This run uses the IHP SG13G2 PDK with a modified .lib file. The gates' delay, capacitance and power values were changed, so the results differ from those of the original IHP SG13G2. The other PDK files (.lef, .gds, wire RC) are unchanged.

**config.mk**
```make
export PLATFORM = ihp-sg13g2
export DESIGN_NAME = aes_round_sequencer
export DESIGN_NICKNAME = d
export VERILOG_FILES = /design/src/rtl/aes_seq_pkg.sv /design/src/rtl/aes_idx_counter.sv /design/src/rtl/aes_round_sequencer.sv
export SDC_FILE = /design/constraint.sdc
export NUM_CORES = 1
export LEC_CHECK = 0
export BUFFER_PORTS_ARGS = -buffer_cell sg13g2_buf_4
export CAP_MARGIN = 15
export CORE_AREA = 25 25 88 91
export CTS_CLUSTER_SIZE = 4
export DETAILED_ROUTE_END_ITERATION = 16
export DIE_AREA = 0 0 113 116
export LIB_FILES = /design/modified/sg13g2_stdcell_typ_1p20V_25C.lib
export PLACE_DENSITY = 0.74
export SKIP_LAST_GASP = 1
export SYNTH_ARGS = -nofsm -noshare
export SYNTH_HDL_FRONTEND = slang
export SYNTH_SLANG_ARGS = --single-unit
export TNS_END_PERCENT = 5
```
**constraint.sdc**
```tcl
create_clock -name clk -period 2.62 [get_ports clk]
set_input_delay 0.524 -clock clk [delete_from_list [all_inputs] [get_ports clk]]
set_output_delay 0.524 -clock clk [all_outputs]
set_load 0.01 [all_outputs]
```
**src/rtl/aes_seq_pkg.sv**
```systemverilog
// Shared types and constants for the byte-serial AES-128 round sequencer.
package aes_seq_pkg;

    localparam int unsigned NB_DEF = 16;
    localparam int unsigned NR_DEF = 10;

    typedef enum logic [2:0] {
        IDLE,
        LOAD,
        ROUND,
        FINAL,
        DONE
    } seq_state_t;

    typedef struct packed {
        logic sub;
        logic shift;
        logic mix;
    } bypass_t;

    localparam bypass_t BYP_NONE  = '{sub: 1'b0, shift: 1'b0, mix: 1'b0};
    localparam bypass_t BYP_LOAD  = '{sub: 1'b1, shift: 1'b1, mix: 1'b1};
    localparam bypass_t BYP_ROUND = '{sub: 1'b0, shift: 1'b0, mix: 1'b0};
    localparam bypass_t BYP_FINAL = '{sub: 1'b0, shift: 1'b0, mix: 1'b1};

    // Round 0 is AddRoundKey only; the last round skips MixColumns.
    function automatic bypass_t bypass_for(input seq_state_t s);
        case (s)
            LOAD:    return BYP_LOAD;
            ROUND:   return BYP_ROUND;
            FINAL:   return BYP_FINAL;
            default: return BYP_NONE;
        endcase
    endfunction

endpackage

```
**src/rtl/aes_idx_counter.sv**
```systemverilog
// Byte index counter: enable, synchronous clear, wraps NB-1 -> 0 and flags the last index.
module aes_idx_counter
    import aes_seq_pkg::*;
#(
    parameter int unsigned NB = NB_DEF
) (
    input  logic                  clk,
    input  logic                  rst_n,
    input  logic                  en,
    input  logic                  clr,
    output logic [$clog2(NB)-1:0] cnt,
    output logic                  wrap
);

    localparam int unsigned W = $clog2(NB);

    assign wrap = (cnt == W'(NB - 1));

    always_ff @(posedge clk) begin
        if (!rst_n || clr) begin
            cnt <= '0;
        end else if (en) begin
            cnt <= wrap ? '0 : cnt + W'(1);
        end
    end

endmodule

```
**src/rtl/aes_round_sequencer.sv**
```systemverilog
// Control FSM for the byte-serial AES-128 datapath: sequences 11 passes of NB bytes,
// issues bytes, counts returns and drives the per-round bypass controls.
module aes_round_sequencer
    import aes_seq_pkg::*;
#(
    parameter int unsigned NB = NB_DEF,
    parameter int unsigned NR = NR_DEF
) (
    input  logic       clk,
    input  logic       rst_n,
    input  logic       start,
    input  logic       in_valid,
    output logic       in_ready,
    input  logic       dp_valid,
    output logic       dp_issue,
    output logic       dp_src_sel,
    output logic [3:0] byte_idx,
    output logic [3:0] ret_idx,
    output logic       fb_we,
    output logic [3:0] round_idx,
    output logic       sub_bypass,
    output logic       shift_bypass,
    output logic       mix_bypass,
    output logic       out_valid,
    output logic       done,
    output logic       busy,
    output logic       seq_err
);

    seq_state_t state;
    logic [3:0] round_q;
    logic [3:0] iss_cnt;
    logic [3:0] ret_cnt;
    logic       iss_wrap;
    logic       ret_wrap;
    logic       iss_full;
    logic       active;
    logic       issue_ok;
    logic       ret_ok;
    logic       pass_end;
    logic       cnt_clr;
    bypass_t    byp;

    assign active = (state == LOAD) || (state == ROUND) || (state == FINAL);

    // iss_full distinguishes "16 issued" from "0 issued" once the 4-bit counter has wrapped.
    assign issue_ok = active && !iss_full && ((state != LOAD) || in_valid);
    assign ret_ok   = active && dp_valid && (iss_full || (ret_cnt != iss_cnt));
    assign pass_end = ret_ok && ret_wrap;
    assign cnt_clr  = pass_end || ((state == IDLE) && start);

    aes_idx_counter #(.NB(NB)) u_iss_cnt (
        .clk  (clk),
        .rst_n(rst_n),
        .en   (issue_ok),
        .clr  (cnt_clr),
        .cnt  (iss_cnt),
        .wrap (iss_wrap)
    );

    aes_idx_counter #(.NB(NB)) u_ret_cnt (
        .clk  (clk),
        .rst_n(rst_n),
        .en   (ret_ok),
        .clr  (cnt_clr),
        .cnt  (ret_cnt),
        .wrap (ret_wrap)
    );

    always_ff @(posedge clk) begin
        if (!rst_n) begin
            state    <= IDLE;
            round_q  <= '0;
            iss_full <= 1'b0;
            seq_err  <= 1'b0;
        end else begin
            case (state)
                IDLE: begin
                    if (start) begin
                        state    <= LOAD;
                        round_q  <= '0;
                        iss_full <= 1'b0;
                        seq_err  <= 1'b0;
                    end else if (dp_valid) begin
                        seq_err <= 1'b1;
                    end
                end
                LOAD, ROUND, FINAL: begin
                    if (dp_valid && !ret_ok) begin
                        seq_err <= 1'b1;
                    end
                    if (issue_ok && iss_wrap) begin
                        iss_full <= 1'b1;
                    end
                    // A pass ends only on its 16th return, so the next pass never overlaps it.
                    if (pass_end) begin
                        iss_full <= 1'b0;
                        if (state == FINAL) begin
                            state <= DONE;
                        end else begin
                            round_q <= round_q + 4'd1;
                            state   <= (round_q == 4'(NR - 1)) ? FINAL : ROUND;
                        end
                    end
                end
                DONE: begin
                    if (dp_valid) begin
                        seq_err <= 1'b1;
                    end
                    state <= IDLE;
                end
                default: state <= IDLE;
            endcase
        end
    end

    always_comb begin
        in_ready   = 1'b0;
        dp_issue   = 1'b0;
        dp_src_sel = 1'b0;
        fb_we      = 1'b0;
        out_valid  = 1'b0;
        done       = 1'b0;
        busy       = 1'b0;
        byp        = bypass_for(state);
        case (state)
            LOAD: begin
                in_ready = !iss_full;
                dp_issue = issue_ok;
                fb_we    = ret_ok;
                busy     = 1'b1;
            end
            ROUND: begin
                dp_src_sel = 1'b1;
                dp_issue   = issue_ok;
                fb_we      = ret_ok;
                busy       = 1'b1;
            end
            FINAL: begin
                dp_src_sel = 1'b1;
                dp_issue   = issue_ok;
                out_valid  = ret_ok;
                busy       = 1'b1;
            end
            DONE: begin
                done = 1'b1;
                busy = 1'b1;
            end
            default: ;
        endcase
    end

    assign sub_bypass   = byp.sub;
    assign shift_bypass = byp.shift;
    assign mix_bypass   = byp.mix;
    assign byte_idx     = iss_cnt;
    assign ret_idx      = ret_cnt;
    assign round_idx    = round_q;

endmodule

```
**ihp-sg13g2_excerpts/config.mk**
```make
# Some lines of ihp-sg13g2/config.mk
# The design's config.mk overrides what is set with ?=.
export DONT_USE_CELLS += \
sg13g2_lgcp_1 \
sg13g2_sighold \
sg13g2_slgcp_1 \
sg13g2_dfrbp_2
export MIN_ROUTING_LAYER    ?= Metal2
export MAX_ROUTING_LAYER    ?= Metal5
```
**ihp-sg13g2_excerpts/tech.lef**
```lef
# Some lines of ihp-sg13g2/lef/sg13g2_tech.lef
LAYER Metal2
  TYPE ROUTING ;
  DIRECTION VERTICAL ;
  PITCH 0.48 ;
  WIDTH 0.20 ;
END Metal2
LAYER Metal3
  TYPE ROUTING ;
  DIRECTION HORIZONTAL ;
  PITCH 0.42 ;
  WIDTH 0.20 ;
END Metal3
LAYER Metal4
  TYPE ROUTING ;
  DIRECTION VERTICAL ;
  PITCH 0.48 ;
  WIDTH 0.20 ;
END Metal4
LAYER Metal5
  TYPE ROUTING ;
  DIRECTION HORIZONTAL ;
  PITCH 0.42 ;
  WIDTH 0.20 ;
END Metal5
# Some lines of ihp-sg13g2/lef/sg13g2_stdcell.lef
SITE CoreSite
  CLASS CORE ;
  SIZE 0.48 BY 3.78 ;
END CoreSite
```
**ihp-sg13g2_excerpts/setRC.tcl**
```tcl
# Some lines of ihp-sg13g2/setRC.tcl
# kohm/um and pF/um, for estimates until the routed wires are extracted.
set_layer_rc -layer Metal2 -resistance 2.53519E-03 -capacitance 1.69121E-04
set_layer_rc -layer Metal3 -resistance 1.54329E-03 -capacitance 1.82832E-04
set_layer_rc -layer Metal4 -resistance 6.31424E-04 -capacitance 1.66454E-04
set_layer_rc -layer Metal5 -resistance 6.84051E-04 -capacitance 8.57431E-05
set_wire_rc -signal -resistance 2.07259E-03 -capacitance 1.73072E-04
set_wire_rc -clock -resistance 2.48603E-03 -capacitance 1.44812E-04
```
**ihp-sg13g2_excerpts/modified/cells.lib**
```liberty
/* modified .lib (not the original values) */
/* An excerpt, not the whole library; the values are the modified ones that the flow read. Cells:
   for some kinds of gate, the type with the most instances after synthesis of run 1. Some cells of
   the worst setup path after synthesis of run 1 are included. Some of that path's arcs have their
   delay table, with only the index points near the path's slews and loads. Of an arc's conditions,
   only those that set its delay on the path are kept. Further tables are examples, with their first
   few index points only. Everything else is left out. */
/* /design/modified/sg13g2_stdcell_typ_1p20V_25C.lib (modified) */
library (sg13g2_stdcell_typ_1p20V_25C) {
  delay_model : table_lookup;
  capacitive_load_unit (1,pf);
  leakage_power_unit : "1pW";
  time_unit : "1ns";
  voltage_unit : "1V";
  input_threshold_pct_fall : 50;
  input_threshold_pct_rise : 50;
  nom_voltage : 1.2;
  output_threshold_pct_fall : 50;
  output_threshold_pct_rise : 50;
  slew_lower_threshold_pct_fall : 20;
  slew_lower_threshold_pct_rise : 20;
  slew_upper_threshold_pct_fall : 80;
  slew_upper_threshold_pct_rise : 80;
  power_lut_template (POWER_7x7ds1) {
    variable_1 : input_transition_time;
    variable_2 : total_output_net_capacitance;
  }
  lu_table_template (TIMING_DELAY_7x7ds1) {
    variable_1 : input_net_transition;
    variable_2 : total_output_net_capacitance;
  }
  power_lut_template (passive_POWER_7x1ds1) {
    variable_1 : input_transition_time;
  }
  cell (sg13g2_a21oi_1) {
    area : 9.072;
    cell_leakage_power : 43.5013;
    pin (Y) {
      direction : "output";
      function : "!((A1*A2)+B1)";
      timing () {
        related_pin : "A1";
        timing_sense : negative_unate;
        timing_type : combinational;
        cell_rise (TIMING_DELAY_7x7ds1) {
          index_1 ("0.0186, 0.0966, 0.174");
          index_2 ("0.001, 0.0234, 0.039");
          values ( \
            "0.0530085, 0.201934, 0.303672", \
            "0.082092, 0.238613, 0.340829", \
            "0.0980124, 0.269451, 0.372968" \
          );
        }
      }
    }
    pin (A1) {
      direction : "input";
      capacitance : 0.00286322;
      rise_capacitance : 0.00283662;
      fall_capacitance : 0.00288982;
    }
    pin (A2) {
      direction : "input";
      capacitance : 0.00289702;
      rise_capacitance : 0.00294103;
      fall_capacitance : 0.002853;
    }
    pin (B1) {
      direction : "input";
      capacitance : 0.00273438;
      rise_capacitance : 0.00280136;
      fall_capacitance : 0.0026674;
    }
  }
  cell (sg13g2_and4_1) {
    area : 14.5152;
    cell_leakage_power : 62.2827;
    pin (X) {
      direction : "output";
      function : "(A*B*C*D)";
      timing () {
        related_pin : "A";
        timing_sense : positive_unate;
        timing_type : combinational;
        cell_rise (TIMING_DELAY_7x7ds1) {
          index_1 ("0.0186, 0.0966");
          index_2 ("0.001, 0.0234");
          values ( \
            "0.154745, 0.267444", \
            "0.19565, 0.309282" \
          );
        }
      }
    }
    pin (A) {
      direction : "input";
      capacitance : 0.00236977;
      rise_capacitance : 0.0023564;
      fall_capacitance : 0.00238314;
    }
    pin (B) {
      direction : "input";
      capacitance : 0.00249579;
      rise_capacitance : 0.00253026;
      fall_capacitance : 0.00246131;
    }
    pin (C) {
      direction : "input";
      capacitance : 0.00249119;
      rise_capacitance : 0.00253497;
      fall_capacitance : 0.00244741;
    }
    pin (D) {
      direction : "input";
      capacitance : 0.00249915;
      rise_capacitance : 0.00255237;
      fall_capacitance : 0.00244592;
    }
  }
  cell (sg13g2_buf_2) {
    area : 9.072;
    cell_leakage_power : 90.7725;
    pin (X) {
      direction : "output";
      function : "A";
      timing () {
        related_pin : "A";
        timing_sense : positive_unate;
        timing_type : combinational;
        cell_fall (TIMING_DELAY_7x7ds1) {
          index_1 ("0.0186, 0.0966, 0.174");
          index_2 ("0.001, 0.0468");
          values ( \
            "0.065321, 0.131148", \
            "0.104142, 0.171359", \
            "0.129665, 0.19892" \
          );
        }
      }
    }
    pin (A) {
      direction : "input";
      capacitance : 0.00269784;
      rise_capacitance : 0.00274289;
      fall_capacitance : 0.00265279;
    }
  }
  cell (sg13g2_dfrbpq_1) {
    area : 48.9888;
    cell_leakage_power : 188.891;
    pin (Q) {
      direction : "output";
      function : "IQ";
      timing () {
        related_pin : "CLK";
        timing_sense : non_unate;
        timing_type : rising_edge;
        cell_rise (TIMING_DELAY_7x7ds1) {
          index_1 ("0.0186, 0.0966");
          index_2 ("0.0234, 0.039");
          values ( \
            "0.274729, 0.328441", \
            "0.32203, 0.375886" \
          );
        }
      }
    }
    pin (CLK) {
      direction : "input";
      capacitance : 0.00321283;
      rise_capacitance : 0.00344445;
      fall_capacitance : 0.00294261;
      internal_power () {
        rise_power (passive_POWER_7x1ds1) {
          index_1 ("0.0186, 0.0966");
          values ( \
            "0.00983165, 0.00948784" \
          );
        }
      }
    }
    pin (D) {
      direction : "input";
      capacitance : 0.00164676;
      rise_capacitance : 0.00163505;
      fall_capacitance : 0.00165848;
    }
    pin (RESET_B) {
      direction : "input";
      capacitance : 0.00590053;
      rise_capacitance : 0.00591204;
      fall_capacitance : 0.00589092;
    }
    ff (IQ,IQN) {
      clear : "RESET_B'";
      clocked_on : "CLK";
      next_state : "D";
    }
  }
  cell (sg13g2_inv_1) {
    area : 5.4432;
    cell_leakage_power : 28.3514;
    pin (Y) {
      direction : "output";
      function : "!(A)";
      timing () {
        related_pin : "A";
        timing_sense : negative_unate;
        timing_type : combinational;
        cell_rise (TIMING_DELAY_7x7ds1) {
          index_1 ("0.0186, 0.0966");
          index_2 ("0.001, 0.0234, 0.039");
          values ( \
            "0.0304358, 0.125647, 0.189643", \
            "0.0589534, 0.188521, 0.255066" \
          );
        }
      }
    }
    pin (A) {
      direction : "input";
      capacitance : 0.00232263;
      rise_capacitance : 0.00236455;
      fall_capacitance : 0.00228073;
    }
  }
  cell (sg13g2_nand2_1) {
    area : 7.2576;
    cell_leakage_power : 48.7474;
    pin (Y) {
      direction : "output";
      function : "!(A*B)";
      timing () {
        related_pin : "A";
        timing_sense : negative_unate;
        timing_type : combinational;
        cell_rise (TIMING_DELAY_7x7ds1) {
          index_1 ("0.0186, 0.0966, 0.174");
          index_2 ("0.001, 0.0234, 0.039");
          values ( \
            "0.0354401, 0.135502, 0.20295", \
            "0.0681807, 0.20204, 0.271894", \
            "0.0845197, 0.25476, 0.332957" \
          );
        }
      }
    }
    pin (A) {
      direction : "input";
      capacitance : 0.00320338;
      rise_capacitance : 0.00324968;
      fall_capacitance : 0.00315708;
    }
    pin (B) {
      direction : "input";
      capacitance : 0.00330571;
      rise_capacitance : 0.00343659;
      fall_capacitance : 0.00317482;
    }
  }
  cell (sg13g2_nor2_1) {
    area : 7.2576;
    cell_leakage_power : 37.3156;
    pin (Y) {
      direction : "output";
      function : "!(A+B)";
    }
    pin (A) {
      direction : "input";
      capacitance : 0.00343597;
      rise_capacitance : 0.00340376;
      fall_capacitance : 0.00346817;
    }
    pin (B) {
      direction : "input";
      capacitance : 0.00329854;
      rise_capacitance : 0.00338183;
      fall_capacitance : 0.00321523;
    }
  }
  cell (sg13g2_nor4_1) {
    area : 10.8864;
    pin (Y) {
      direction : "output";
      function : "!(A+B+C+D)";
      timing () {
        related_pin : "C";
        timing_sense : negative_unate;
        timing_type : combinational;
        cell_rise (TIMING_DELAY_7x7ds1) {
          index_1 ("0.0186, 0.0966");
          index_2 ("0.001, 0.0234");
          values ( \
            "0.164021, 0.612441", \
            "0.204231, 0.65585" \
          );
        }
      }
    }
    pin (A) {
      direction : "input";
      capacitance : 0.00337503;
      rise_capacitance : 0.00333621;
      fall_capacitance : 0.00341383;
    }
    pin (B) {
      direction : "input";
      capacitance : 0.00339339;
      rise_capacitance : 0.00338307;
      fall_capacitance : 0.0034037;
    }
    pin (C) {
      direction : "input";
      capacitance : 0.00335873;
      rise_capacitance : 0.00337437;
      fall_capacitance : 0.00334308;
    }
    pin (D) {
      direction : "input";
      capacitance : 0.00320083;
      rise_capacitance : 0.00330464;
      fall_capacitance : 0.00309702;
    }
  }
  cell (sg13g2_o21ai_1) {
    area : 9.072;
    cell_leakage_power : 48.1232;
    pin (Y) {
      direction : "output";
      function : "!((A1+A2)*B1)";
      timing () {
        related_pin : "A2";
        timing_sense : negative_unate;
        timing_type : combinational;
        cell_fall (TIMING_DELAY_7x7ds1) {
          index_1 ("0.0186, 0.0966, 0.174");
          index_2 ("0.001, 0.0234");
          values ( \
            "0.0503327, 0.171101", \
            "0.080084, 0.215988", \
            "0.0963473, 0.252995" \
          );
        }
      }
      internal_power () {
        related_pin : "B1";
        rise_power (POWER_7x7ds1) {
          index_1 ("0.0186, 0.0966");
          index_2 ("0.001, 0.0234, 0.039");
          values ( \
            "0.00124282, 0.0016197, 0.00161411", \
            "0.00113027, 0.00144649, 0.00147509" \
          );
        }
      }
    }
    pin (A1) {
      direction : "input";
      capacitance : 0.00340527;
      rise_capacitance : 0.00349882;
      fall_capacitance : 0.00331171;
    }
    pin (A2) {
      direction : "input";
      capacitance : 0.00337401;
      rise_capacitance : 0.00356282;
      fall_capacitance : 0.0031852;
    }
    pin (B1) {
      direction : "input";
      capacitance : 0.00324173;
      rise_capacitance : 0.00333262;
      fall_capacitance : 0.00315084;
    }
  }
  cell (sg13g2_or2_1) {
    area : 9.072;
    pin (X) {
      direction : "output";
      function : "(A+B)";
      timing () {
        related_pin : "B";
        timing_sense : positive_unate;
        timing_type : combinational;
        cell_rise (TIMING_DELAY_7x7ds1) {
          index_1 ("0.0186, 0.0966, 0.174");
          index_2 ("0.001, 0.0234");
          values ( \
            "0.0861147, 0.194396", \
            "0.142502, 0.251934", \
            "0.177858, 0.288681" \
          );
        }
      }
    }
    pin (A) {
      direction : "input";
      capacitance : 0.00266625;
      rise_capacitance : 0.00265604;
      fall_capacitance : 0.00267645;
    }
    pin (B) {
      direction : "input";
      capacitance : 0.00248089;
      rise_capacitance : 0.00253688;
      fall_capacitance : 0.00242489;
    }
  }
  cell (sg13g2_or3_1) {
    area : 12.7008;
    cell_leakage_power : 76.8115;
    pin (X) {
      direction : "output";
      function : "(A+B+C)";
    }
    pin (A) {
      direction : "input";
      capacitance : 0.00280177;
      rise_capacitance : 0.00281319;
      fall_capacitance : 0.00279035;
    }
    pin (B) {
      direction : "input";
      capacitance : 0.00272984;
      rise_capacitance : 0.00276953;
      fall_capacitance : 0.00269015;
    }
    pin (C) {
      direction : "input";
      capacitance : 0.00259533;
      rise_capacitance : 0.00269934;
      fall_capacitance : 0.00249132;
    }
  }
  cell (sg13g2_tiehi) {
    area : 7.2576;
    cell_leakage_power : 24.9684;
    pin (L_HI) {
      direction : "output";
      function : "1";
    }
  }
  cell (sg13g2_xnor2_1) {
    area : 14.5152;
    cell_leakage_power : 93.4882;
    pin (Y) {
      direction : "output";
      function : "!(A^B)";
      internal_power () {
        related_pin : "B";
        rise_power (POWER_7x7ds1) {
          index_1 ("0.0186, 0.0966, 0.174");
          index_2 ("0.001, 0.0234");
          values ( \
            "0.00596599, 0.0059412", \
            "0.0057131, 0.00583134", \
            "0.00571729, 0.0058418" \
          );
        }
      }
    }
    pin (A) {
      direction : "input";
      capacitance : 0.00573423;
      rise_capacitance : 0.00576808;
      fall_capacitance : 0.00570037;
    }
    pin (B) {
      direction : "input";
      capacitance : 0.00519008;
      rise_capacitance : 0.0052118;
      fall_capacitance : 0.00516835;
    }
  }
  cell (sg13g2_xor2_1) {
    area : 14.5152;
    pin (X) {
      direction : "output";
      function : "(A^B)";
      timing () {
        related_pin : "A";
        timing_sense : positive_unate;
        timing_type : combinational;
        when : "!B";
        cell_rise (TIMING_DELAY_7x7ds1) {
          index_1 ("0.174, 0.3294, 0.6408");
          index_2 ("0.001, 0.0234, 0.039");
          values ( \
            "0.122923, 0.244818, 0.328076", \
            "0.156707, 0.277933, 0.360976", \
            "0.204992, 0.327793, 0.410637" \
          );
        }
      }
    }
    pin (A) {
      direction : "input";
      capacitance : 0.00586018;
      rise_capacitance : 0.00592992;
      fall_capacitance : 0.00579042;
    }
    pin (B) {
      direction : "input";
      capacitance : 0.00523832;
      rise_capacitance : 0.00532111;
      fall_capacitance : 0.00515554;
    }
  }
}
```
# results with the modified .lib
After elaboration in Yosys (flattened, before gate mapping)
Index checks and enable logic that the tools add are counted.
{"block": "classes", "add_sub_neg": 3, "n_eq_ne": 14, "mux": 27, "n_reduce_logical": 28}
{"operator": "two-way mux 4 bit", "count": 5}
{"operator": "two-way mux 1 bit", "count": 14}
{"operator": "adder 4 x 1 -> 4 bit, second input constant", "count": 3}
{"operator": "== test 4 bit, second input constant", "count": 3}
{"operator": "one-hot mux 3 bit (2 select lines)", "count": 2}
{"operator": "two-way mux 3 bit", "count": 3}
{"operator": "logical AND 1 bit", "count": 8}
{"operator": "one-hot mux 4 bit (2 select lines)", "count": 1}
{"operator": "== test 3 x 2 -> 1 bit, second input constant", "count": 2}
{"operator": "logical OR 1 bit", "count": 6}
{"operator": "inequality test 3 x 1 -> 1 bit, second input constant", "count": 2}
{"operator": "inequality test 2 x 1 -> 1 bit, second input constant", "count": 2}
{"operator": "inequality test 2 bit, second input constant", "count": 2}
{"operator": "inequality test 4 bit", "count": 1}
{"operator": "AND reduction 2 bit", "count": 2}
{"operator": "AND reduction 4 bit", "count": 1}
{"operator": "OR reduction 2 bit", "count": 2}
{"operator": "OR reduction 4 bit", "count": 1}
{"operator": "== test 3 x 1 -> 1 bit, second input constant", "count": 1}
{"operator": "== test 3 bit, second input constant", "count": 1}
{"operator": "zero test 1 bit", "count": 3}
{"operator": "zero test 3 bit", "count": 1}
{"operator": "one-hot mux 1 bit (3 select lines)", "count": 1}
{"operator": "AND reduction 3 bit", "count": 1}
{"operator": "other kinds (4)", "count": 4}
{"block": "totals", "regBits": 17, "input_bits": 5, "elab_cells": 78}

Logic depth before layout (Yosys ltp)
Gate-level depths: netlist of run 1.
{"block": "depth", "word_depth": 9, "depth_mapped": 7, "ltp_nobuf": 5}

Cells and area by module
A second synthesis of run 1 with hierarchy kept.
{"block": "unflattened", "hier_cells": 141, "hier_area_um2": 2050.2}
{"module": "aes_round_sequencer", "instances": 1, "cells_each": 105, "area_each_um2": 1360.7}
{"module": "aes_idx_counter", "instances": 2, "cells_each": 18, "area_each_um2": 344.7}

Least setup slack after synthesis of run 1
No wires, ideal clock.
{"block": "synth_timing", "kind": "reg2out", "start": "register u_ret_cnt.cnt[0]", "end": "output port fb_we", "arrival_time_ps": 1257, "t_required_ps": 2096, "setup_slack_ps": 839, "stages_incl_launch_ff": 6, "n_path_buf": 1, "path_cell_list": "dfrbpq_1 -> xor2_1 -> or2_1 -> o21ai_1 -> buf_2 -> nor4_1"}
{"block": "synth_between", "elab_chain_len": 4}
{"element": "start: declaration", "line": "aes_idx_counter.sv:11", "text": "output logic [$clog2(NB)-1:0] cnt,"}
{"element": "start signal: assignment", "line": "aes_idx_counter.sv:23", "text": "cnt <= wrap ? '0 : cnt + W'(1);"}
{"element": "inequality test 4 bit", "line": "aes_round_sequencer.sv:48", "text": "assign ret_ok = active && dp_valid && (iss_full || (ret_cnt != iss_cnt));"}
{"element": "logical OR 1 bit", "line": "aes_round_sequencer.sv:48"}
{"element": "logical AND 1 bit", "line": "aes_round_sequencer.sv:48"}
{"element": "two-way mux 1 bit", "line": "aes_round_sequencer.sv:126", "text": "case (state)"}
{"element": "end: declaration", "line": "aes_round_sequencer.sv:19", "text": "output logic fb_we,"}
Every way passes these cells.

Worst setup path in the final report of run 1
{"block": "layout_timing", "start": "register u_ret_cnt.cnt[1]", "end": "output port fb_we"}
Same word-level chain as after synthesis.

Use of the excerpt's cells after synthesis of run 1
{"cell_type": "dfrbpq_1", "count": 17, "total_area_um2": 832.8}
{"cell_type": "o21ai_1", "count": 13, "total_area_um2": 117.9}
{"cell_type": "nor2_1", "count": 13, "total_area_um2": 94.3}
{"cell_type": "nand2_1", "count": 11, "total_area_um2": 79.8}
{"cell_type": "inv_1", "count": 11, "total_area_um2": 59.9}
{"cell_type": "xnor2_1", "count": 8, "total_area_um2": 116.1}
{"cell_type": "a21oi_1", "count": 8, "total_area_um2": 72.6}
{"cell_type": "nor4_1", "count": 5, "total_area_um2": 54.4}
{"cell_type": "and4_1", "count": 3, "total_area_um2": 43.5}
{"cell_type": "xor2_1", "count": 3, "total_area_um2": 43.5}
{"cell_type": "or3_1", "count": 3, "total_area_um2": 38.1}
{"cell_type": "buf_2", "count": 3, "total_area_um2": 27.2}
{"cell_type": "or2_1", "count": 2, "total_area_um2": 18.1}
{"cell_type": "tiehi", "count": 1, "total_area_um2": 7.3}
{"cell_type": "types not in the excerpt (15)", "count": 36, "total_area_um2": 391.8}
{"cell_type": "total", "count": 137, "total_area_um2": 1997.5}

Worst setup path after synthesis of run 1, arc by arc
No wires, ideal clock.
{"block": "synth_path_start", "kind": "reg2out", "launch_clock_arrival_ns": 0.0000}
{"cell_type": "dfrbpq_1", "pins": "CLK->Q", "edges": "rise->rise", "input_transition_ns": 0.0000, "output_load_pF": 0.0341, "arc_delay_ns": 0.3004}
{"cell_type": "xor2_1", "pins": "A->X", "edges": "rise->rise", "input_transition_ns": 0.1812, "output_load_pF": 0.0092, "arc_delay_ns": 0.1692}
{"cell_type": "or2_1", "pins": "B->X", "edges": "rise->rise", "input_transition_ns": 0.1064, "output_load_pF": 0.0140, "arc_delay_ns": 0.2108}
{"cell_type": "o21ai_1", "pins": "A2->Y", "edges": "rise->fall", "input_transition_ns": 0.1130, "output_load_pF": 0.0026, "arc_delay_ns": 0.0939}
{"cell_type": "buf_2", "pins": "A->X", "edges": "fall->fall", "input_transition_ns": 0.0612, "output_load_pF": 0.0241, "arc_delay_ns": 0.1202}
{"cell_type": "nor4_1", "pins": "C->Y", "edges": "fall->rise", "input_transition_ns": 0.0536, "output_load_pF": 0.0100, "arc_delay_ns": 0.3628}
{"block": "synth_capture", "arrival_time_ns": 1.2573, "t_required_ns": 2.0960, "setup_slack_ns": 0.8387}

# results with the modified .lib
==> flow_summary.ini, run 1 <==
[detailed_routing]
finalWirelength_um = 4150
drt_iter0_markers = 102
dr_wl_metal4_um = 173
num_vias = 1053
ant_nets = 0
drt_first_pass_iters = 4
drc = 0
wl_metal3_um = 1824
vias_per_cell = 5.723
wire_per_inst_um = 22.55
wl_metal2_um = 2152

[hold_path]
hp-start = seq_err
hold_depth = 2
hold_path_end = seq_err
hold_class = reg2reg

[timing]
rsz0062_at_grt = false
setup_tns_ns = 0
slew_violations = 0
fin_hold_ws_ns = 0.3934
min_period_ns = 2.428
setup_ws_ns = 0.1920
drv_fanout = 0
clock_skew_ns = 0.006431
finalHoldViolCount = 0
slew_headroom_pct = 77.56
setup_viol = 0
tightest_slew_ns = 0.5626
fmax_mhz = 411.9
finalCritPeriodShare_pct = 92.67

[final_layout]
fin_util_pct = 63.35
fin_area_sq_mm = 0.002540
drive_gt1_share_pct = 21.20
layout.nets = 188
area_growth_pct = 27.16
antenna_cells = 0
instances_no_fill = 184

[grt]
grt_first_pass_wirelength_um = 6840
antenna_found_initial = 0
grt_usage_pct = 4.689
grt_max_degree = 9
overflow = 0
grt_pass1_vias = 1104

[yosys]
synthTopCellsByArea = dfrbpq_1, o21ai_1, xnor2_1
yosysTopAreaCellShare_pct = 41.69
ys_warn_count = 1
synth_top_flop_cell = dfrbpq_1
ys_ff_latch = 17
synth_cell_types = 29
yosysMostFrequentCell = dfrbpq_1
synth_cells = 137
synth_common_cells = dfrbpq_1, nor2_1, o21ai_1, inv_1, nand2_1
yosys.area.top_type = dfrbpq_1
syn_area_sq_mm = 0.001998
avgSynthCellArea_sq_um = 14.58
yosysSeqAreaShare_pct = 41.69

[place]
placement.setup.worst_slack_ns = 0.4951
dpl.cell_count = 176
io_buffers = 27
place_congestion = 0.5414
dp_hpwl_um = 3406
place_area_sq_mm = 0.002440

[critical_path]
required_ns = 2.10
arrival_ns = 1.90
worstRegToRegCells = 5
r2r_setup_slack_ns = 0.70
rr_startpoint = u_ret_cnt.cnt[1]
start_kind = flop
worst-path-max-fanout = 8
path_class = reg2out
end_kind = output pin
worstReg2RegEnd = u_ret_cnt.cnt[1]

[cts]
cts_buffer_depth = 2
clock-sinks = 17
cts-root-buf = buf_2
cts_buffers = 5
htreeDepth = 2
insertion_delay_ns = 0.21
cts.clk_slew.worst_paths_ns = 0.06
cts_tree = built

[floorplanning]
tap_cells = 0
pin_count = 28
num_rows = 17
die_x_um = 113
die_h_um = 116
start_util_pct = 49.82
fp.dieArea_sq_mm = 0.01311
core_area_sq_mm = 0.004010

[power]
ir_drop_mv = 1.959
power_mw = 0.5143
p_per_area_mw_per_mm2 = 202.5
leakage_nw = 46.24

[flow_run]
maxCapViolCount = 0

[outcome]
outcome = finished clean
==> cell families after synthesis <==
family	count (synthesis)	synth area share, %
flip-flops	17	41.69
AO/OA/AOI/OAI	28	13.89
buffers and inverters	19	7.721
XOR/XNOR	11	7.993
other	1	0.3633
AND/OR/NAND/NOR	61	28.34
==> metal layers <==
metal | global-route usage, % | share of wire (%)
Metal5 | 0 | 0
Metal4 | 0 | 4.2
Metal2 | 12.10 | 52
Metal3 | 7.139 | 44
==> how the worst max path moves through the flow <==
stage / from / end / slack [ns] / cells past startpoint
floorplan: u_ret_cnt.cnt[0] / fb_we / 0.84 / 5
global placement: u_ret_cnt.cnt[1] / fb_we / 0.61 / 5
detailed placement: u_ret_cnt.cnt[0] / fb_we / 0.50 / 5
CTS: u_ret_cnt.cnt[0] / fb_we / 0.22 / 5
global route: u_ret_cnt.cnt[1] / fb_we / 0.02 / 5
finish: u_ret_cnt.cnt[1] / fb_we / 0.19 / 5
==> area by class of cell <==
cell class,instances,area [sq um]
clock buffer,8,88.91
fill,217,1470
inverter,11,59.88
tie,17,123.4
multi-input combinational,100,1014
timing repair buffer,31,420.9
sequential,17,832.8
==> state kept, by name (all words and copies together) (netlist names) <==
name / count
seq_err: 1
u_ret_cnt.cnt: 4
round_idx: 4
iss_full: 1
u_iss_cnt.cnt: 4
state: 3
==> cell usage in the layout (no fill, tap or decap), types with 4 or more instances in the layout <==
cell / n
buf_4: 30
dfrbpq_1: 17
tiehi: 17
nor2_1: 13
o21ai_1: 13
inv_1: 11
nand2_1: 11
a21oi_1: 8
xnor2_1: 8
nand3_1: 8
buf_2: 5
nor4_1: 4
nor3_1: 4
buf_1: 4
==> critical path, stage by stage (launching register included) <==
cell,delay [ns]
dfrbpq_1,0.35
xnor2_1,0.14
nand3_1,0.28
o21ai_1,0.57
nor4_2,0.22
buf_4,0.14
==> power by group <==
group	internal, mW	switching, mW
clock network	0.0717	0.0673
logic	0.0211	0.0364
registers	0.314	0.00402
==> what timing repair did <==
action / in CTS / in global routing
hold endpoints to repair: 0 / 0
setup endpoints to repair: 0 / 1
resized for setup: 0 / 1
hold buffers: 0 / 0
setup buffers: 0 / 0
No activity file was read; power rests on OpenSTA's default activity.
==> inputs of run 2 (changes only) <==
- BUFFER_PORTS_ARGS: -buffer_cell sg13g2_buf_4 -> -buffer_cell sg13g2_buf_2
# results with the modified .lib
==> run 2 against run 1 <==
Effect of this change:
- critical path depth stayed put
- setup slack better by 0.052 ns
- global-route usage is 0.078 points lower
- die area unchanged
- hold slack gained 0.0020 ns
- clock-buffer cell count did not move
- sequential power about the same
- routed wire length rose by 0.51%
- non-clock buffer count stayed put
- core utilization is 3.9 points lower
- combinational power is 12% lower
- clock power hardly changed
- highest routed layer unchanged
==> flow_summary.ini, run 2 (same netlist as run 1, synthesis figures left out) <==
[outcome]
outcome = finished clean

[flow_run]
maxCapViolCount = 0

[critical_path]
r2r_setup_slack_ns = 0.78
crit_buf_inv = 1
path_class = reg2out
slowest_delay_ns = 0.37
cp_slowest_cell = dfrbpq_1
worst-path-max-fanout = 8
worstPathCellList = xor2_1 -> or2_1 -> o21ai_1 -> nor4_1 -> buf_2
rr_startpoint = state[2]
end_kind = output pin
required_ns = 2.10
start_kind = flop
critPathTopFamily = simple AND/OR/NAND/NOR gates
worstRegToRegCells = 6
worstReg2RegEnd = u_iss_cnt.cnt[0]
arrival_ns = 1.85

[grt]
antenna_found_initial = 0
overflow = 0
grt_first_pass_wirelength_um = 6559
grt_usage_pct = 4.611
grt_pass1_vias = 1053
grt_max_degree = 9

[floorplanning]
die_h_um = 116
start_util_pct = 49.82
core_area_sq_mm = 0.004010
num_rows = 17
fp.dieArea_sq_mm = 0.01311
tap_cells = 0
pin_count = 28
die_x_um = 113

[detailed_routing]
ant_nets = 0
num_vias = 1073
finalWirelength_um = 4171
drt_iter0_markers = 117
drt_first_pass_iters = 4
wire_per_inst_um = 22.67
vias_per_cell = 5.832
drc = 0

[timing]
setup_tns_ns = 0
slew_headroom_pct = 80.28
finalHoldViolCount = 0
tightest_slew_ns = 0.4945
finalCritPeriodShare_pct = 90.68
rsz0062_at_grt = false
setup_viol = 0
fmax_mhz = 420.9
drv_fanout = 0
clock_skew_ns = 0.007982
slew_violations = 0
fin_hold_ws_ns = 0.3954
min_period_ns = 2.376

[cts]
clock-sinks = 17
cts.clk_slew.worst_paths_ns = 0.07
insertion_delay_ns = 0.21
cts_setup_buffers = 0
cts_tree = built
ctsResizeCount = 0
hold_buffers = 0
cts_buffers = 5
cts-root-buf = buf_2
htreeDepth = 2
cts_buffer_depth = 2

[hold_path]
hold_path_end = seq_err
hold_depth = 2
hold_class = reg2reg
hp-start = seq_err

[final_layout]
area_growth_pct = 19.26
mostFrequentLayoutCell = buf_2
n_fill_cell = 235
layout_common_cells = buf_2, dfrbpq_1, tiehi
layout.nets = 188
drive_gt1_share_pct = 20.65
antenna_cells = 0

[place]
io_buffers = 27
place_congestion = 0.5393
dp_hpwl_um = 3382

[power]
leakage_nw = 47.92
ir_drop_mv = 1.506
power_mw = 0.5082
p_per_area_mw_per_mm2 = 213.3
-- run 2: changes by cell type in the layout (fill, tap and decap cells not counted) --
cell / change
nor4_1: +1
buf_4: -27
nor4_2: -1
buf_2: +27
-- run 2: metal layers --
layer   track usage [%]  routed length [um]
Metal3            7.223                1844
Metal2            11.60                2227
Metal4          0.03516                 100
Metal5                0                   0
-- run 2: layout make-up --
cell class | count | area (sq um) | area share [%]
inverters | 11 | 59.88 | 2.513
repair buffers | 31 | 274.0 | 11.50
clock buffers | 8 | 88.91 | 3.732
tie cells | 17 | 123.4 | 5.179
multi-input cells | 100 | 1003 | 42.12
flip-flops and latches | 17 | 832.8 | 34.96
-- run 2: worst max path at each step --
stage	depth (start not counted)	end	startpoint	slack, ns
after global routing	5	fb_we	u_ret_cnt.cnt[0]	0.09
after floorplan	5	fb_we	u_ret_cnt.cnt[0]	0.84
final	5	out_valid	u_ret_cnt.cnt[0]	0.24
after global placement	5	fb_we	u_ret_cnt.cnt[1]	0.64
after CTS	5	out_valid	u_ret_cnt.cnt[0]	0.26
after detailed placement	5	fb_we	u_ret_cnt.cnt[1]	0.55
-- run 2: worst register-to-register path, stage delays in order, from the launching register on --
cell and delay [ns]:
dfrbpq_1 0.29, buf_1 0.18, nor2_1 0.21, nand2_1 0.31, nand2_1 0.33, a21o_1 0.24, nor2_1 0.12
-- run 2: stage by stage --
stage          utilization [%]  instance area [sq um]  setup slack, ns  instances
2_1_floorplan                -                   2114           0.8387        153
3_3_place_gp             57.19                   2293           0.6365        176
3_5_place_dp             57.19                   2293           0.5478        176
4_1_cts                  59.41                   2382           0.2591        184
6_report                 59.41                   2382           0.2441        184
5_1_grt                  59.41                   2382          0.09385        184
-- run 2: report_power, final --
part / switching [mW] / internal (mW)
clock network: 0.0680 / 0.0717
logic: 0.0356 / 0.0152
registers: 0.00403 / 0.314
==> inputs of run 3 (changes only) <==
- CORE_AREA: 25 25 88 91 -> unset
- CORE_MARGIN: unset -> 25
- CORE_UTILIZATION: unset -> 52
- DIE_AREA: 0 0 113 116 -> unset
- SYNTH_HIERARCHICAL: unset -> 1
# results with the modified .lib
==> run 3 against run 2 <==
Effect of this change:
- sequential power about the same
- die area decreased by 2.9%
- clock skew about the same
- total power increased by 0.36%
- combinational power increased by 6.3%
- global-route usage increased by 0.36 points
- register-to-register slack got worse by 0.27 ns
- critical path type unchanged
- largest cell class unchanged
==> flow_summary.ini, run 3 <==
[outcome]
outcome = finished clean

[hold_path]
hold_depth = 2
hold_class = reg2reg
hp-start = seq_err
hold_path_end = seq_err

[cts]
insertion_delay_ns = 0.21
hold_buffers = 0
cts.clk_slew.worst_paths_ns = 0.07
cts-root-buf = buf_2
ctsResizeCount = 0
htreeDepth = 2
cts_buffer_depth = 2
clock-sinks = 17
cts_setup_buffers = 0
cts_buffers = 5
cts_tree = built

[yosys]
synth_cell_types = 28
yosysTopAreaCellShare_pct = 40.62
avgSynthCellArea_sq_um = 14.54
ys_warn_count = 5
synthTopCellsByArea = dfrbpq_1, nand2_1, xnor2_1
synth_common_cells = dfrbpq_1, nand2_1, nor2_1, a21oi_1, o21ai_1
syn_area_sq_mm = 0.002050
yosysSeqAreaShare_pct = 40.62
ys_ff_latch = 17
yosysMostFrequentCell = dfrbpq_1
synth_cells = 141
yosys.area.top_type = dfrbpq_1
synth_top_flop_cell = dfrbpq_1

[critical_path]
slowest_delay_ns = 0.34
start_kind = flop
worstPathCellList = xnor2_1 -> nand3_1 -> o21ai_1 -> nor2_1 -> buf_2
end_kind = output pin
required_ns = 2.10
cp_num_cells = 5
arrival_ns = 1.66
path_class = reg2out
worstReg2RegEnd = u_ret_cnt/cnt[3]
crit_buf_inv = 1
cp_slowest_cell = dfrbpq_1
r2r_setup_slack_ns = 0.51
rr_startpoint = u_ret_cnt/cnt[0]
worst-path-max-fanout = 6
critPathTopFamily = simple AND/OR/NAND/NOR gates
worstRegToRegCells = 7

[final_layout]
drive_gt1_share_pct = 20.94
fin_util_pct = 65.70
layout.nets = 195
antenna_cells = 0
layout_common_cells = buf_2, dfrbpq_1, tiehi
mostFrequentLayoutCell = buf_2
n_fill_cell = 203
area_growth_pct = 20.00

[detailed_routing]
num_vias = 1076
wl_metal2_um = 2481
ant_nets = 0
dr_wl_metal4_um = 93
drc = 0
finalWirelength_um = 4218
vias_per_cell = 5.634
drt_iter0_markers = 102
wl_metal3_um = 1643
wire_per_inst_um = 22.08
drt_first_pass_iters = 4

[timing]
fmax_mhz = 457.2
drv_fanout = 0
slew_violations = 0
tightest_slew_ns = 0.5517
clock_skew_ns = 0.007976
finalHoldViolCount = 0
setup_viol = 0
rsz0062_at_grt = false
finalCritPeriodShare_pct = 83.48
slew_headroom_pct = 78.00
setup_tns_ns = 0
min_period_ns = 2.187

[floorplanning]
core_area_sq_mm = 0.003745
die_h_um = 112.8
tap_cells = 0
die_x_um = 112.8
start_util_pct = 54.75
pin_count = 28
num_rows = 16
fp.dieArea_sq_mm = 0.01272

[grt]
overflow = 0
grt_first_pass_wirelength_um = 6775
antenna_found_initial = 0
grt_pass1_vias = 1099
grt_max_degree = 9
grt_usage_pct = 4.971

[place]
io_buffers = 27
dp_hpwl_um = 3471
place_congestion = 0.4898

[power]
ir_drop_mv = 2.200
p_per_area_mw_per_mm2 = 207.3
leakage_nw = 39.18

[flow_run]
maxCapViolCount = 0
[run 3: kinds of logic after synthesis]
logic type / after synthesis / share of synthesized area [%]
AO/OA/AOI/OAI: 28 / 13.45
XOR/XNOR: 14 / 9.912
buffers and inverters: 10 / 4.779
flip-flops: 17 / 40.62
other: 3 / 1.062
AND/OR/NAND/NOR: 69 / 30.18
[run 3: through the flow]
stage | area [sq um] | setup slack (ns) | power, mW | cells | hold WS [ns]
floorplan | 2152 | 0.7900 | 0.3599 | 155 | 0.3742
global placement | 2371 | 0.6715 | 0.3756 | 183 | 0.3626
detailed placement | 2371 | 0.5529 | 0.3769 | 183 | 0.3789
CTS | 2460 | 0.4631 | 0.5127 | 191 | 0.4012
global route | 2460 | 0.3108 | 0.5337 | 191 | 0.4377
finish | 2460 | 0.4329 | 0.5100 | 191 | 0.3985
[run 3: area by class of cell]
class                   instances  area, sq um  share of cell area, %
tie cells                      17        123.4                  5.015
flip-flops and latches         17        832.8                  33.85
clock buffers                   8        88.91                  3.614
repair buffers                 33        288.5                  11.73
multi-input cells             111         1098                  44.62
inverters                       5        29.03                  1.180
[run 3: power breakdown]
| group | internal (mW) | switching (mW) |
|---|---|---|
| Sequential | 0.313 | 0.00320 |
| Clock | 0.0717 | 0.0676 |
| Combinational | 0.0186 | 0.0355 |
[run 3: worst max path at each step]
stage                     start               end
2_1_floorplan  u_ret_cnt/cnt[0]  u_ret_cnt/cnt[3]
3_3_place_gp   u_ret_cnt/cnt[1]  u_ret_cnt/cnt[3]
3_5_place_dp   u_ret_cnt/cnt[1]  u_ret_cnt/cnt[3]
4_1_cts        u_ret_cnt/cnt[1]             fb_we
5_1_grt        u_ret_cnt/cnt[3]  u_ret_cnt/cnt[3]
6_report       u_ret_cnt/cnt[1]         out_valid
[run 3: worst reg2reg max path, stage by stage, from the launching register on]
cell and delay (ns):
dfrbpq_1 0.34, xnor2_1 0.12, nand3_1 0.17, o21ai_1 0.21, nor3_1 0.52, nand4_1 0.34, xor2_1 0.16, nor2_2 0.10
[run 3: per-layer routing]
layer	part of all wire, %	GRT usage [%]	vias up
Metal1	-	-	575
Metal2	59	13.51	485
Metal3	39	7.161	16
Metal4	2.2	0	0
Metal5	0	0	-
